$ cat src/rtl/arm_defs.sv
// Shared ARM-side constants and the fetch-queue entry layout.
package arm_defs;
  localparam int WORD_W = 32;
  localparam logic [WORD_W-1:0] ARM_NOP = 32'hE1A0_0000;  // MOV r0,r0 (cond AL)
  localparam logic [WORD_W-1:0] PC_INC  = 32'd4;

  typedef struct packed {
    logic [WORD_W-1:0] pc;     // fetch address + 4
    logic [WORD_W-1:0] instr;
  } fetch_entry_t;

  function automatic logic [WORD_W-1:0] word_align(input logic [WORD_W-1:0] a);
    return {a[WORD_W-1:2], 2'b00};
  endfunction
endpackage

$ cat src/rtl/fetch_stage_if.sv
// Instruction-memory read port: single-cycle request pulse, in-order valid/data return.
interface fetch_stage_if;
  import arm_defs::*;
  logic              imem_req;
  logic [WORD_W-1:0] imem_addr;
  logic              imem_rvalid;
  logic [WORD_W-1:0] imem_rdata;

  modport master (output imem_req, imem_addr, input imem_rvalid, imem_rdata);
  modport slave  (input imem_req, imem_addr, output imem_rvalid, imem_rdata);
endinterface

$ cat src/rtl/fetch_queue.sv
// Small circular FIFO of fetched {pc+4, instruction} entries with synchronous clear.
module fetch_queue
  import arm_defs::*;
#(
  parameter int unsigned DEPTH = 2,
  parameter int          CW    = $clog2(DEPTH + 1)
) (
  input  logic          clk,
  input  logic          rst,
  input  logic          push,
  input  logic          pop,
  input  logic          clear,
  input  fetch_entry_t  din,
  output fetch_entry_t  dout,
  output logic          full,
  output logic          empty,
  output logic [CW-1:0] count
);
  localparam int AW = $clog2(DEPTH);

  fetch_entry_t  mem_q [DEPTH];
  fetch_entry_t  mem_d [DEPTH];
  logic [AW-1:0] wr_q, wr_d, rd_q, rd_d;
  logic [CW-1:0] cnt_q, cnt_d;

  always_comb begin
    mem_d = mem_q;
    wr_d  = wr_q;
    rd_d  = rd_q;
    cnt_d = cnt_q;
    if (clear) begin
      wr_d  = '0;
      rd_d  = '0;
      cnt_d = '0;
    end else begin
      if (push) begin
        mem_d[wr_q] = din;
        wr_d        = wr_q + 1'b1;
      end
      if (pop) rd_d = rd_q + 1'b1;
      cnt_d = cnt_q + CW'(push) - CW'(pop);
    end
  end

  always_ff @(posedge clk or negedge rst) begin
    if (!rst) begin
      for (int i = 0; i < DEPTH; i++) mem_q[i] <= '0;
      wr_q  <= '0;
      rd_q  <= '0;
      cnt_q <= '0;
    end else begin
      mem_q <= mem_d;
      wr_q  <= wr_d;
      rd_q  <= rd_d;
      cnt_q <= cnt_d;
    end
  end

  assign dout  = mem_q[rd_q];
  assign full  = (cnt_q == CW'(DEPTH));
  assign empty = (cnt_q == '0);
  assign count = cnt_q;
endmodule

$ cat src/rtl/fetch_stage.sv
// IF stage: owns the PC, keeps one imem read in flight, queues returned words and
// drives the IF/ID register with freeze hold and branch redirect/flush.
module fetch_stage
  import arm_defs::*;
#(
  parameter int unsigned       QDEPTH    = 2,
  parameter logic [WORD_W-1:0] NOP_INSTR = ARM_NOP,
  parameter logic [WORD_W-1:0] RESET_PC  = '0
) (
  input  logic              clk,
  input  logic              rst,
  input  logic              freeze,
  input  logic              branch_taken,
  input  logic [WORD_W-1:0] branch_addr,
  fetch_stage_if.master     imem,
  output logic [WORD_W-1:0] pc_out,
  output logic [WORD_W-1:0] instruction,
  output logic              valid_out
);
  localparam int CW = $clog2(QDEPTH + 1);

  logic [WORD_W-1:0] pc_q, pc_d, req_addr_q, req_addr_d;
  logic [WORD_W-1:0] pc_out_q, pc_out_d, instr_q, instr_d;
  logic              out_q, out_d, disc_q, disc_d, valid_q, valid_d;
  logic              resp, push, pop, issue, q_full, q_empty;
  logic [CW:0]       occ;
  logic [CW-1:0]     q_count;
  fetch_entry_t      q_din, q_dout;

  fetch_queue #(.DEPTH(QDEPTH), .CW(CW)) u_queue (
    .clk, .rst, .push, .pop, .clear(branch_taken), .din(q_din), .dout(q_dout),
    .full(q_full), .empty(q_empty), .count(q_count)
  );

  always_comb begin
    resp  = imem.imem_rvalid & out_q;
    pop   = ~branch_taken & ~freeze & ~q_empty;
    push  = resp & ~disc_q & ~branch_taken;
    // A kept in-flight word owns a queue slot whether it lands now or later.
    occ   = {1'b0, q_count} - (CW+1)'(pop) + (CW+1)'(out_q & ~disc_q);
    issue = rst & ~branch_taken & (~out_q | resp) & (occ < (CW+1)'(QDEPTH));
    q_din = '{pc: req_addr_q + PC_INC, instr: imem.imem_rdata};

    pc_d       = pc_q;
    req_addr_d = req_addr_q;
    out_d      = out_q;
    disc_d     = disc_q;
    pc_out_d   = pc_out_q;
    instr_d    = instr_q;
    valid_d    = valid_q;

    if (branch_taken) begin
      pc_d    = word_align(branch_addr);
      out_d   = out_q & ~imem.imem_rvalid;
      disc_d  = out_q & ~imem.imem_rvalid;  // a same-cycle word is simply dropped
      instr_d = NOP_INSTR;
      valid_d = 1'b0;
    end else begin
      if (resp) begin
        out_d  = 1'b0;
        disc_d = 1'b0;
      end
      if (issue) begin
        pc_d       = pc_q + PC_INC;
        req_addr_d = pc_q;
        out_d      = 1'b1;
      end
      if (!freeze) begin
        if (!q_empty) begin
          pc_out_d = q_dout.pc;
          instr_d  = q_dout.instr;
          valid_d  = 1'b1;
        end else begin
          instr_d = NOP_INSTR;
          valid_d = 1'b0;
        end
      end
    end
  end

  always_ff @(posedge clk or negedge rst) begin
    if (!rst) begin
      pc_q       <= RESET_PC;
      req_addr_q <= '0;
      out_q      <= 1'b0;
      disc_q     <= 1'b0;
      pc_out_q   <= '0;
      instr_q    <= NOP_INSTR;
      valid_q    <= 1'b0;
    end else begin
      pc_q       <= pc_d;
      req_addr_q <= req_addr_d;
      out_q      <= out_d;
      disc_q     <= disc_d;
      pc_out_q   <= pc_out_d;
      instr_q    <= instr_d;
      valid_q    <= valid_d;
    end
  end

  always_ff @(posedge clk) if (rst && push) assert (!q_full);

  assign imem.imem_req  = issue;
  assign imem.imem_addr = pc_q;
  assign pc_out         = pc_out_q;
  assign instruction    = instr_q;
  assign valid_out      = valid_q;
endmodule

$ cat src/flat_wrapper.sv
// flat-port wrapper written by rule: the top's interface ports become plain ports
module fetch_stage_flat import arm_defs::*;
#(
  parameter int unsigned       QDEPTH    = 2,
  parameter logic [WORD_W-1:0] NOP_INSTR = ARM_NOP,
  parameter logic [WORD_W-1:0] RESET_PC  = '0
)
  (clk, rst, freeze, branch_taken, branch_addr, pc_out, instruction, valid_out, imem_imem_req, imem_imem_addr, imem_imem_rvalid, imem_imem_rdata);
  fetch_stage_if imem_i ();
  input  logic clk;
  input  logic rst;
  input  logic freeze;
  input  logic branch_taken;
  input  logic [WORD_W-1:0] branch_addr;
  output logic [WORD_W-1:0] pc_out;
  output logic [WORD_W-1:0] instruction;
  output logic valid_out;
  output wire logic [$bits(imem_i.imem_req)-1:0] imem_imem_req;
  output wire logic [$bits(imem_i.imem_addr)-1:0] imem_imem_addr;
  input wire logic [$bits(imem_i.imem_rvalid)-1:0] imem_imem_rvalid;
  input wire logic [$bits(imem_i.imem_rdata)-1:0] imem_imem_rdata;
  assign imem_imem_req = imem_i.imem_req;
  assign imem_imem_addr = imem_i.imem_addr;
  assign imem_i.imem_rvalid = imem_imem_rvalid;
  assign imem_i.imem_rdata = imem_imem_rdata;
  fetch_stage #(.QDEPTH(QDEPTH), .NOP_INSTR(NOP_INSTR), .RESET_PC(RESET_PC)) u_core (.clk(clk), .rst(rst), .freeze(freeze), .branch_taken(branch_taken), .branch_addr(branch_addr), .imem(imem_i), .pc_out(pc_out), .instruction(instruction), .valid_out(valid_out));
endmodule
$ cat config.mk
export PLATFORM = ihp-sg13g2
export DESIGN_NAME = fetch_stage_flat
export DESIGN_NICKNAME = d
export VERILOG_FILES = /design/src/rtl/arm_defs.sv /design/src/rtl/fetch_stage_if.sv /design/src/rtl/fetch_queue.sv /design/src/rtl/fetch_stage.sv /design/src/flat_wrapper.sv
export SDC_FILE = /design/constraint.sdc
export NUM_CORES = 1
export LEC_CHECK = 0
export BUFFER_PORTS_ARGS = -buffer_cell sg13g2_buf_2
export CAP_MARGIN = 20
export CELL_PAD_IN_SITES_DETAIL_PLACEMENT = 0
export CELL_PAD_IN_SITES_GLOBAL_PLACEMENT = 1
export CORE_MARGIN = 20
export CORE_UTILIZATION = 25
export DETAILED_ROUTE_END_ITERATION = 6
export GPL_TIMING_DRIVEN = 0
export PLACE_DENSITY_LB_ADDON = 0.12
export SLEW_MARGIN = 20
export SYNTH_ARGS = -nofsm -noshare
export SYNTH_HDL_FRONTEND = slang
export SYNTH_SLANG_ARGS = --single-unit
$ cat constraint.sdc
create_clock -name clk -period 1.35 [get_ports clk]
set_input_delay 0.27 -clock clk [delete_from_list [all_inputs] [get_ports clk]]
set_output_delay 0.27 -clock clk [all_outputs]
set_load 0.005 [all_outputs]
==> out/qor.txt, run 1 <==
DIE WIDTH: 332 microns
total global-route track usage: 0.0658
count of final hold-check violations: 0
Die ar.: 110000 sq um
io pins: 167
DRT Pass-1 Iters: 4
Syn Inst Count: 1109
Post-Syn Area per Cell: 19.2 sq um
diode count: 0
FP Rows: 76
fin worst setup slack: -126 ps
CP Class: register to register
# DRC: 0
Yosys top cell area share: 0.583
CTS Sinks: 253
headroom to the max-slew limit: 0.881
clock period minus worst slack: 1480 ps
P per Cell Area: 843 nW/um^2
# Taps: 0
Worst-Skew Late Latency: 270 ps
FMAX: 0.677 GHz
Die Span Y: 332 microns
Finished Core Util: 0.326
Num CTS Buffers: 41
leakage: 3700 nW
element type at the critical path end: register
CTS Hold Bufs: 0
Initial Util: 0.254
Longest Clk Path Bufs: 3
CTS H-tree lvls: 3
vias in the first global route: 10300
Post-synth top flop: dfrbpq_1
DRT Wirelength: 56400 microns
clock skew: 5.87 ps
Startpoint Class: register
synth cell count leaders: dfrbpq_1, a21oi_1, nor2_1, mux2_1, inv_1
post-synth top area cell: dfrbpq_1
# Max-Cap Violations: 0
status: complete, but fails checks
# port buffers: 158
CTS clk-pin slew, worst paths: 20 ps
initial antenna violation count: 0
Yosys warning total: 1
Seq cells post-synth: 253
RSZ-0062 raised after global routing: yes
Final HPWL DP: 42700 microns
wire per inst: 37.2 microns
gp weighted congestion: 0.522
Netlist cell types: 36
largest net degree at the start of global routing: 9
Slew @ Worst Pin: 298 ps
pins over their slew limit: 0
share of layout cells above drive strength 1: 0.271
mapped cell area: 21300 sq um
VDD IR max: 9240 uV
synthesis-to-layout area growth: 28.3%
Power Total: 0.0230 W
Worst EP arrival: 1620 ps
Initial DRC Count: 298
first-pass GRT wire length: 81200 microns
Layout Nets: 1583
fillcell total: 5481
total grt overflow: 0
CTS tree: built
Root Buffer: buf_16
Final period util: 1.09
CP max FO: 6
Worst Path Required: 1490 ps
max-fanout violation count: 0
CORE AREA: 83700 sq um
failing checks: setup timing
total number of vias: 9312
Synth area leaders: dfrbpq_1, mux2_1, a21oi_1
DR vias/cell: 6.15
min-delay worst type: input port to register
most frequent cell after synthesis: dfrbpq_1
setup violators final: 9
sequential share of the synthesized area: 0.583
Final ANT Viol Nets: 0
[what timing repair did]
action | CTS | global route
pin swaps | 45 | 73
resized for setup | 129 | 107
setup endpoints to repair | 258 | 212
setup buffers | 40 | 64
[power by group]
| group | switching, W | internal (W) | total, W |
|---|---|---|---|
| Combinational | 0.00136 | 0.00156 | 0.00291 |
| Sequential | 0.000661 | 0.0125 | 0.0132 |
| Clock | 0.00242 | 0.00448 | 0.00690 |
| Total | 0.00444 | 0.0185 | 0.0230 |
[cell type report]
cell class                      count  area [sq um]  area share
Timing Repair Buffer              368          3690       0.135
Inverter                           58           321      0.0118
Sequential cell                   253         12400       0.456
Clock buffer                       42          1880      0.0690
Buffer                             84           953      0.0349
Tie cell                            4          29.0     0.00106
Multi-Input combinational cell    704          7960       0.292
[cell families (layout without fill, tap and decap cells)]
| kind of cell | count (synthesis) | in the layout | share of synthesized area |
|---|---|---|---|
| simple gates | 327 | 327 | 0.139 |
| flops | 253 | 253 | 0.583 |
| compound gates | 227 | 227 | 0.102 |
| buf+inv | 151 | 552 | 0.0559 |
| mux | 107 | 107 | 0.0914 |
| xor+xnor | 43 | 43 | 0.0293 |
| other cells | 1 | 4 | 0.000341 |
[registers in the layout, indices dropped and copies added (netlist names)]
| signal | flops |
|---|---|
| u_core.disc_q | 1 |
| u_core.imem.imem_addr | 30 |
| u_core.instruction | 32 |
| u_core.out_q | 1 |
| u_core.pc_out | 30 |
| u_core.req_addr_q | 30 |
| u_core.u_queue.count | 2 |
| u_core.u_queue.mem_q | 124 |
| u_core.u_queue.rd_q | 1 |
| u_core.u_queue.wr_q | 1 |
| u_core.valid_out | 1 |
[critical path, stage by stage (launching register included)]
cell and delay (ps):
dfrbpq_2 200, buf_1 70, buf_1 60, buf_1 70, buf_1 70, buf_1 70, buf_1 60, buf_1 60
buf_1 70, buf_1 60, buf_1 60, buf_1 70, buf_2 70, nor3_1 130, a21oi_1 70, xor2_1 100
nor2_1 50
[cell usage in the layout, fill, tap and decap left out, types with 26 or more instances in the layout]
cell type  Yosys  final
dfrbpq_1     253    224
buf_2         28    218
buf_1         53    170
a21oi_1      131    121
mux2_1       106    106
nor2_1       109    105
inv_1         57     57
nand2_1       53     51
buf_16         0     48
a22oi_1       46     46
o21ai_1       44     44
nor2b_1       37     36
buf_8          6     32
xnor2_1       32     32
nand3_1       29     29
dfrbpq_2       0     29
buf_4          6     26
[layer usage]
layer	global-route usage	routed length [microns]	share of wire
Metal5	0	0	0
Metal4	0.00142	949	0.017
Metal3	0.115	27300	0.49
Metal2	0.150	28100	0.50
[per-stage QoR]
step / setup TNS, ps / worst slack, ps / cell area (sq um) / hold WS, ps / instances
4_1_cts: -225 / -92.5 / 26300 / 117 / 1456
3_3_place_gp: -885330 / -3330 / 22700 / 291 / 1270
5_1_grt: -4600 / -220 / 27300 / 131 / 1513
6_report: -241 / -126 / 27300 / 161 / 1513
2_1_floorplan: 0 / 104 / 21300 / 272 / 1112
3_5_place_dp: -166410 / -1130 / 23500 / 293 / 1380
[worst paths after layout]
| check | startpoint | slack (ps) | cells past startpoint | endpoint |
|---|---|---|---|---|
| worst max-delay path | u_core.u_queue.count[0] | -130 | 16 | u_core.u_queue.count[0] |
| worst min-delay path | imem_imem_rvalid | 160 | 2 | u_core.disc_q |
| worst max register to register | u_core.u_queue.count[0] | -130 | 16 | u_core.u_queue.count[0] |
| worst min register to register | u_core.pc_out[23] | 300 | 2 | u_core.pc_out[23] |
| max in group asynchronous | rst | 200 | 5 | u_core.u_queue.mem_q[123] |
| min in group asynchronous | rst | 340 | 3 | u_core.imem.imem_addr[2] |
(Power assumes the default switching activity.)
==> run 2: changes to the inputs <==
HOLD_SLACK_MARGIN = 0.03   (was not set)
PLACE_DENSITY = 0.45   (was not set)
PLACE_DENSITY_LB_ADDON = not set   (was 0.12)
==> out/qor.txt, run 2 (synthesis gave the netlist of run 1 again) <==
vias in the first global route: 10000 (-2.7%)
DIE WIDTH: 332 microns (unchanged)
# Taps: 0 (unchanged)
FP Rows: 76 (unchanged)
first-pass GRT wire length: 79900 microns (-1.6%)
synthesis-to-layout area growth: 27.9%
CTS H-tree lvls: 3 (unchanged)
Worst-Skew Late Latency: 270 ps (about the same)
CTS tree: built
total global-route track usage: 0.0647 (-0.00110)
leakage: 3700 nW (about the same)
Final HPWL DP: 42100 microns (-1.4%)
Design Area, Final: 27200 sq um (-0.31%)
clock skew: 6.33 ps (+0.459 ps)
Startpoint Class: input port
CP max FO: 8 (+2)
CTS Hold Bufs: 0 (unchanged)
Power Total: 0.0229 W (-0.20%)
DRT Pass-1 Iters: 4 (unchanged)
io pins: 167 (unchanged)
pins over their slew limit: 0 (unchanged)
Placed Area: 23500 sq um (about the same)
DRT Wirelength: 55400 microns (-1.7%)
CTS clk-pin slew, worst paths: 20 ps (about the same)
Metal4 Resource Use GR: 0 (-0.00142)
CTS Sinks: 253 (unchanged)
RSZ-0062 raised after global routing: yes
Die Span Y: 332 microns (unchanged)
total number of vias: 9110 (-2.2%)
max-fanout violation count: 0 (unchanged)
initial antenna violation count: 0 (unchanged)
Root Buffer: buf_16
Metal2 track demand over resource: 0.153 (+0.00292)
VDD IR max: 12300 uV (+33%)
P per Cell Area: 843 nW/um^2 (+0.11%)
commonest non-fill, non-tap cell in the layout: dfrbpq_1
Worst EP arrival: 1100 ps (-520 ps)
count of final hold-check violations: 0 (unchanged)
Most Crowded Layer GR: Metal2
FMAX: 0.729 GHz (+7.7%)
# port buffers: 158 (unchanged)
# DRC: 0 (unchanged)
Die ar.: 110000 sq um (unchanged)
most frequent cells in the layout: dfrbpq_1, buf_2, buf_1
Worst Path Required: 1080 ps (-410 ps)
Final ANT Viol Nets: 0 (unchanged)
setup violators final: 1 (-8)
headroom to the max-slew limit: 0.883 (+0.00180)
CORE AREA: 83700 sq um (unchanged)
clock period minus worst slack: 1370 ps (-105 ps)
Metal3 Track Usage GR: 0.110 (-0.00510)
Layout Nets: 1570 (-0.82%)
# Max-Cap Violations: 0 (unchanged)
DR vias/cell: 6.07 (-1.3%)
min-delay worst type: input port to register
Initial DRC Count: 299 (+0.34%)
wire per inst: 36.9 microns (-0.88%)
failing checks: setup timing
Final period util: 1.02 (-0.0777)
Slew @ Worst Pin: 294 ps (-4.52 ps)
status: complete, but fails checks
largest net degree at the start of global routing: 9 (unchanged)
element type at the critical path end: output port
max FFs per register: 124 (unchanged)
share of layout cells above drive strength 1: 0.272 (+0.00102)
Num CTS Buffers: 41 (unchanged)
Longest Clk Path Bufs: 3 (unchanged)
gp weighted congestion: 0.517 (-0.90%)
CP Class: input port to output port
total grt overflow: 0 (unchanged)
diode count: 0 (unchanged)
fin worst setup slack: -21.5 ps (+105 ps)
Reg with most FFs: u_core.u_queue.mem_q
Initial Util: 0.254 (unchanged)
==> run 2: changes by cell type in the layout (fill, tap and decap cells not counted), moves of 3 or more <==
cell      previous run  this run
buf_1              170       165
buf_8               32        41
dfrbpq_1           224       221
a21oi_2             10        15
buf_2              218       211
a21oi_1            121       116
dfrbpq_2            29        32
buf_4               26        18
==> run 2: final timing paths <==
| check | start | end | slack, ps | cells after the start |
|---|---|---|---|---|
| max | freeze | imem_imem_req | -20 | 9 |
| min | imem_imem_rvalid | u_core.disc_q | 160 | 2 |
| max reg2reg | u_core.imem.imem_addr[21] | u_core.imem.imem_addr[28] | 20 | 7 |
| min in group asynchronous | rst | u_core.imem.imem_addr[2] | 330 | 3 |
| max in group asynchronous | rst | u_core.pc_out[13] | 220 | 5 |
| min reg2reg | u_core.u_queue.mem_q[127] | u_core.u_queue.mem_q[127] | 300 | 2 |
==> run 2: layer usage <==
metal	share of wire	wire [microns]
Metal2	0.52	28900
Metal3	0.47	26100
Metal4	0.0082	453
Metal5	0	0
==> run 2: critical path: stages <==
cell,delay [ps]
buf_4,60
buf_2,110
o21ai_1,140
a21o_1,140
buf_4,110
nand2_2,80
inv_4,50
buf_8,80
buf_8,60
==> run 2: report_power, final <==
group          total, W  internal (W)  switching (W)
clock           0.00687       0.00448        0.00239
sequential       0.0132        0.0125       0.000663
combinational   0.00289       0.00156        0.00133
==> run 2: cell type report <==
class / count / area, sq um
plain buffers: 82 / 885
fillers: 5505 / 56500
clock buffers: 42 / 1880
multi-input cells: 704 / 7970
inverters: 58 / 321
repair buffers: 357 / 3660
flip-flops and latches: 253 / 12500
tie cells: 4 / 29.0
==> run 2: timing repair <==
action                     4_1_cts  5_1_grt
pin swaps                       40       75
setup buffers                   39       52
setup endpoints to repair      243      174
hold endpoints to repair         0        0
resized for setup              131      115
==> run 2: stage by stage <==
stage	hold WS (ps)	util	TNS (ps)	worst slack, ps	instances
after floorplan	272	-	0	104	1112
after global placement	291	0.271	-877300	-3350	1270
after detailed placement	291	0.281	-154310	-1160	1379
after CTS	122	0.314	-429	-85.0	1455
after global routing	126	0.325	-3810	-120	1500
final	164	0.325	-21.5	-21.5	1500
==> run 3: changes to the inputs <==
CTS_BUF_LIST = sg13g2_buf_4 sg13g2_buf_8   (was not set)
==> out/qor.txt, run 3 (synthesis gave the netlist of run 1 again) <==
status: complete, but fails checks
failing checks: setup timing
total grt overflow: 0 (unchanged)
Worst EP arrival: 1090 ps (about the same)
Finished Core Util: 0.313 (-0.0120)
Final HPWL DP: 42100 microns (unchanged)
setup violators final: 2 (+1)
# port buffers: 158 (unchanged)
pins over their slew limit: 0 (unchanged)
Startpoint Class: input port
first-pass GRT wire length: 79900 microns (about the same)
Root Buffer: buf_8
Layout Nets: 1572 (+0.13%)
io pins: 167 (unchanged)
CTS clk-pin slew, worst paths: 30 ps (about the same)
Worst-Skew Late Latency: 300 ps (+30 ps)
most frequent cells in the layout: dfrbpq_1, buf_2, buf_1
max-fanout violation count: 0 (unchanged)
# Max-Cap Violations: 0 (unchanged)
Power Total: 0.0203 W (-12%)
vias in the first global route: 10000 (-0.010%)
CP Class: input port to output port
DRT Pass-1 Iters: 4 (unchanged)
fillcell total: 5621 (+2.1%)
Place WS: -1160 ps (unchanged)
wire per inst: 36.8 microns (-0.42%)
max FFs per register: 124 (unchanged)
Slew @ Worst Pin: 292 ps (-1.79 ps)
total number of vias: 9135 (+0.27%)
Final ANT Viol Nets: 0 (unchanged)
Final period util: 1.01 (-0.00684)
Reg2Reg Launch Point: u_core.req_addr_q[5]
CORE AREA: 83700 sq um (unchanged)
element type at the critical path end: output port
largest net degree at the start of global routing: 9 (unchanged)
DRT Metal2 WL: 28900 microns (+0.12%)
VDD IR max: 8690 uV (-29%)
Longest Clk Path Bufs: 3 (unchanged)
RSZ-0062 raised after global routing: yes
diode count: 0 (unchanged)
Reg with most FFs: u_core.u_queue.mem_q
reg2reg end: u_core.u_queue.mem_q[57]
gp weighted congestion: 0.517 (unchanged)
leakage: 3720 nW (+0.60%)
FF/Latch Area: 12500 sq um (about the same)
FMAX: 0.734 GHz (+0.68%)
Hold Slack: 127 ps (-36.7 ps)
CTS H-tree lvls: 3 (unchanged)
# Taps: 0 (unchanged)
DR vias/cell: 6.07 (about the same)
share of layout cells above drive strength 1: 0.270 (-0.00205)
CTS tree: built
commonest non-fill, non-tap cell in the layout: dfrbpq_1
P per Cell Area: 774 nW/um^2 (-8.2%)
Setup crit start: freeze
Worst Path Required: 1080 ps (about the same)
clock period minus worst slack: 1360 ps (-9.23 ps)
FP Rows: 76 (unchanged)
non-filler cells in the finished layout: 1504 (+0.27%)
Metal4 routed WL: 264 microns (-42%)
CTS Hold Bufs: 0 (unchanged)
DIE WIDTH: 332 microns (unchanged)
hold path endpoint: u_core.disc_q
r2r worst-path depth: 9 (+2)
min-delay src: imem_imem_rvalid
count of final hold-check violations: 0 (unchanged)
initial antenna violation count: 0 (unchanged)
DR WL Metal3: 26100 microns (+0.27%)
CTS Sinks: 253 (unchanged)
min-delay worst type: input port to register
Initial DRC Count: 294 (-1.7%)
Hold Crit Depth: 2 (unchanged)
FF-to-FF setup slack: 0 ps (-20 ps)
fin worst setup slack: -12.3 ps (+9.23 ps)
Die ar.: 110000 sq um (unchanged)
CP max FO: 8 (unchanged)
Die Span Y: 332 microns (unchanged)
area of the multi-input gates: 7960 sq um (-0.11%)
# DRC: 0 (unchanged)
headroom to the max-slew limit: 0.884 (about the same)
Initial Util: 0.254 (unchanged)
clock skew: 7.54 ps (+1.21 ps)
synthesis-to-layout area growth: 23.2%
total global-route track usage: 0.0647 (about the same)
DRT Wirelength: 55300 microns (-0.15%)
Num CTS Buffers: 41 (unchanged)
Placed Cells: 1379 (unchanged)
[run 3: final cells by class]
type / instances / share of cell area
Inverter: 58 / 0.0123
Clock buffer: 41 / 0.0369
Timing Repair Buffer: 359 / 0.137
Multi-Input combinational cell: 704 / 0.304
Buffer: 82 / 0.0328
Clock inverter: 3 / 0.000623
Tie cell: 4 / 0.00111
Sequential cell: 253 / 0.475
[run 3: how the worst max path moves through the flow]
| stage | end | slack, ps | cells past startpoint |
|---|---|---|---|
| 2_1_floorplan | u_core.imem.imem_addr[31] | 100 | 7 |
| 3_3_place_gp | imem_imem_req | -3350 | 8 |
| 3_5_place_dp | u_core.req_addr_q[8] | -1160 | 13 |
| 4_1_cts | imem_imem_req | -120 | 7 |
| 5_1_grt | imem_imem_req | -140 | 6 |
| 6_report | imem_imem_req | -10 | 9 |
[run 3: metal layers]
| layer | GRT usage | part of all wire |
|---|---|---|
| Metal4 | 0 | 0.0048 |
| Metal2 | 0.152 | 0.52 |
| Metal3 | 0.110 | 0.47 |
| Metal5 | 0 | 0 |
[run 3: power by group]
group,internal (W),switching (W),total (W)
sequential,0.0125,0.000665,0.0132
combinational,0.00153,0.00133,0.00287
clock,0.00225,0.00200,0.00426
total,0.0163,0.00400,0.0203
[run 3: worst max-delay path: stages]
cell	delay, ps
buf_4	60
buf_2	110
o21ai_1	130
a21o_1	130
buf_4	110
nand2_2	80
inv_4	50
buf_8	80
buf_8	60
[run 3: what timing repair did]
action,CTS,global route
pin swaps,45,57
gates resized for setup,143,90
endpoints found under the setup margin,243,187
setup buffers,43,51
[run 3: stage by stage]
stage / setup TNS [ps] / area [sq um]
CTS: -1310 / 25500
detailed placement: -154310 / 23500
global route: -5090 / 26200
global placement: -877300 / 22700
floorplan: 0 / 21300
finish: -14.0 / 26200
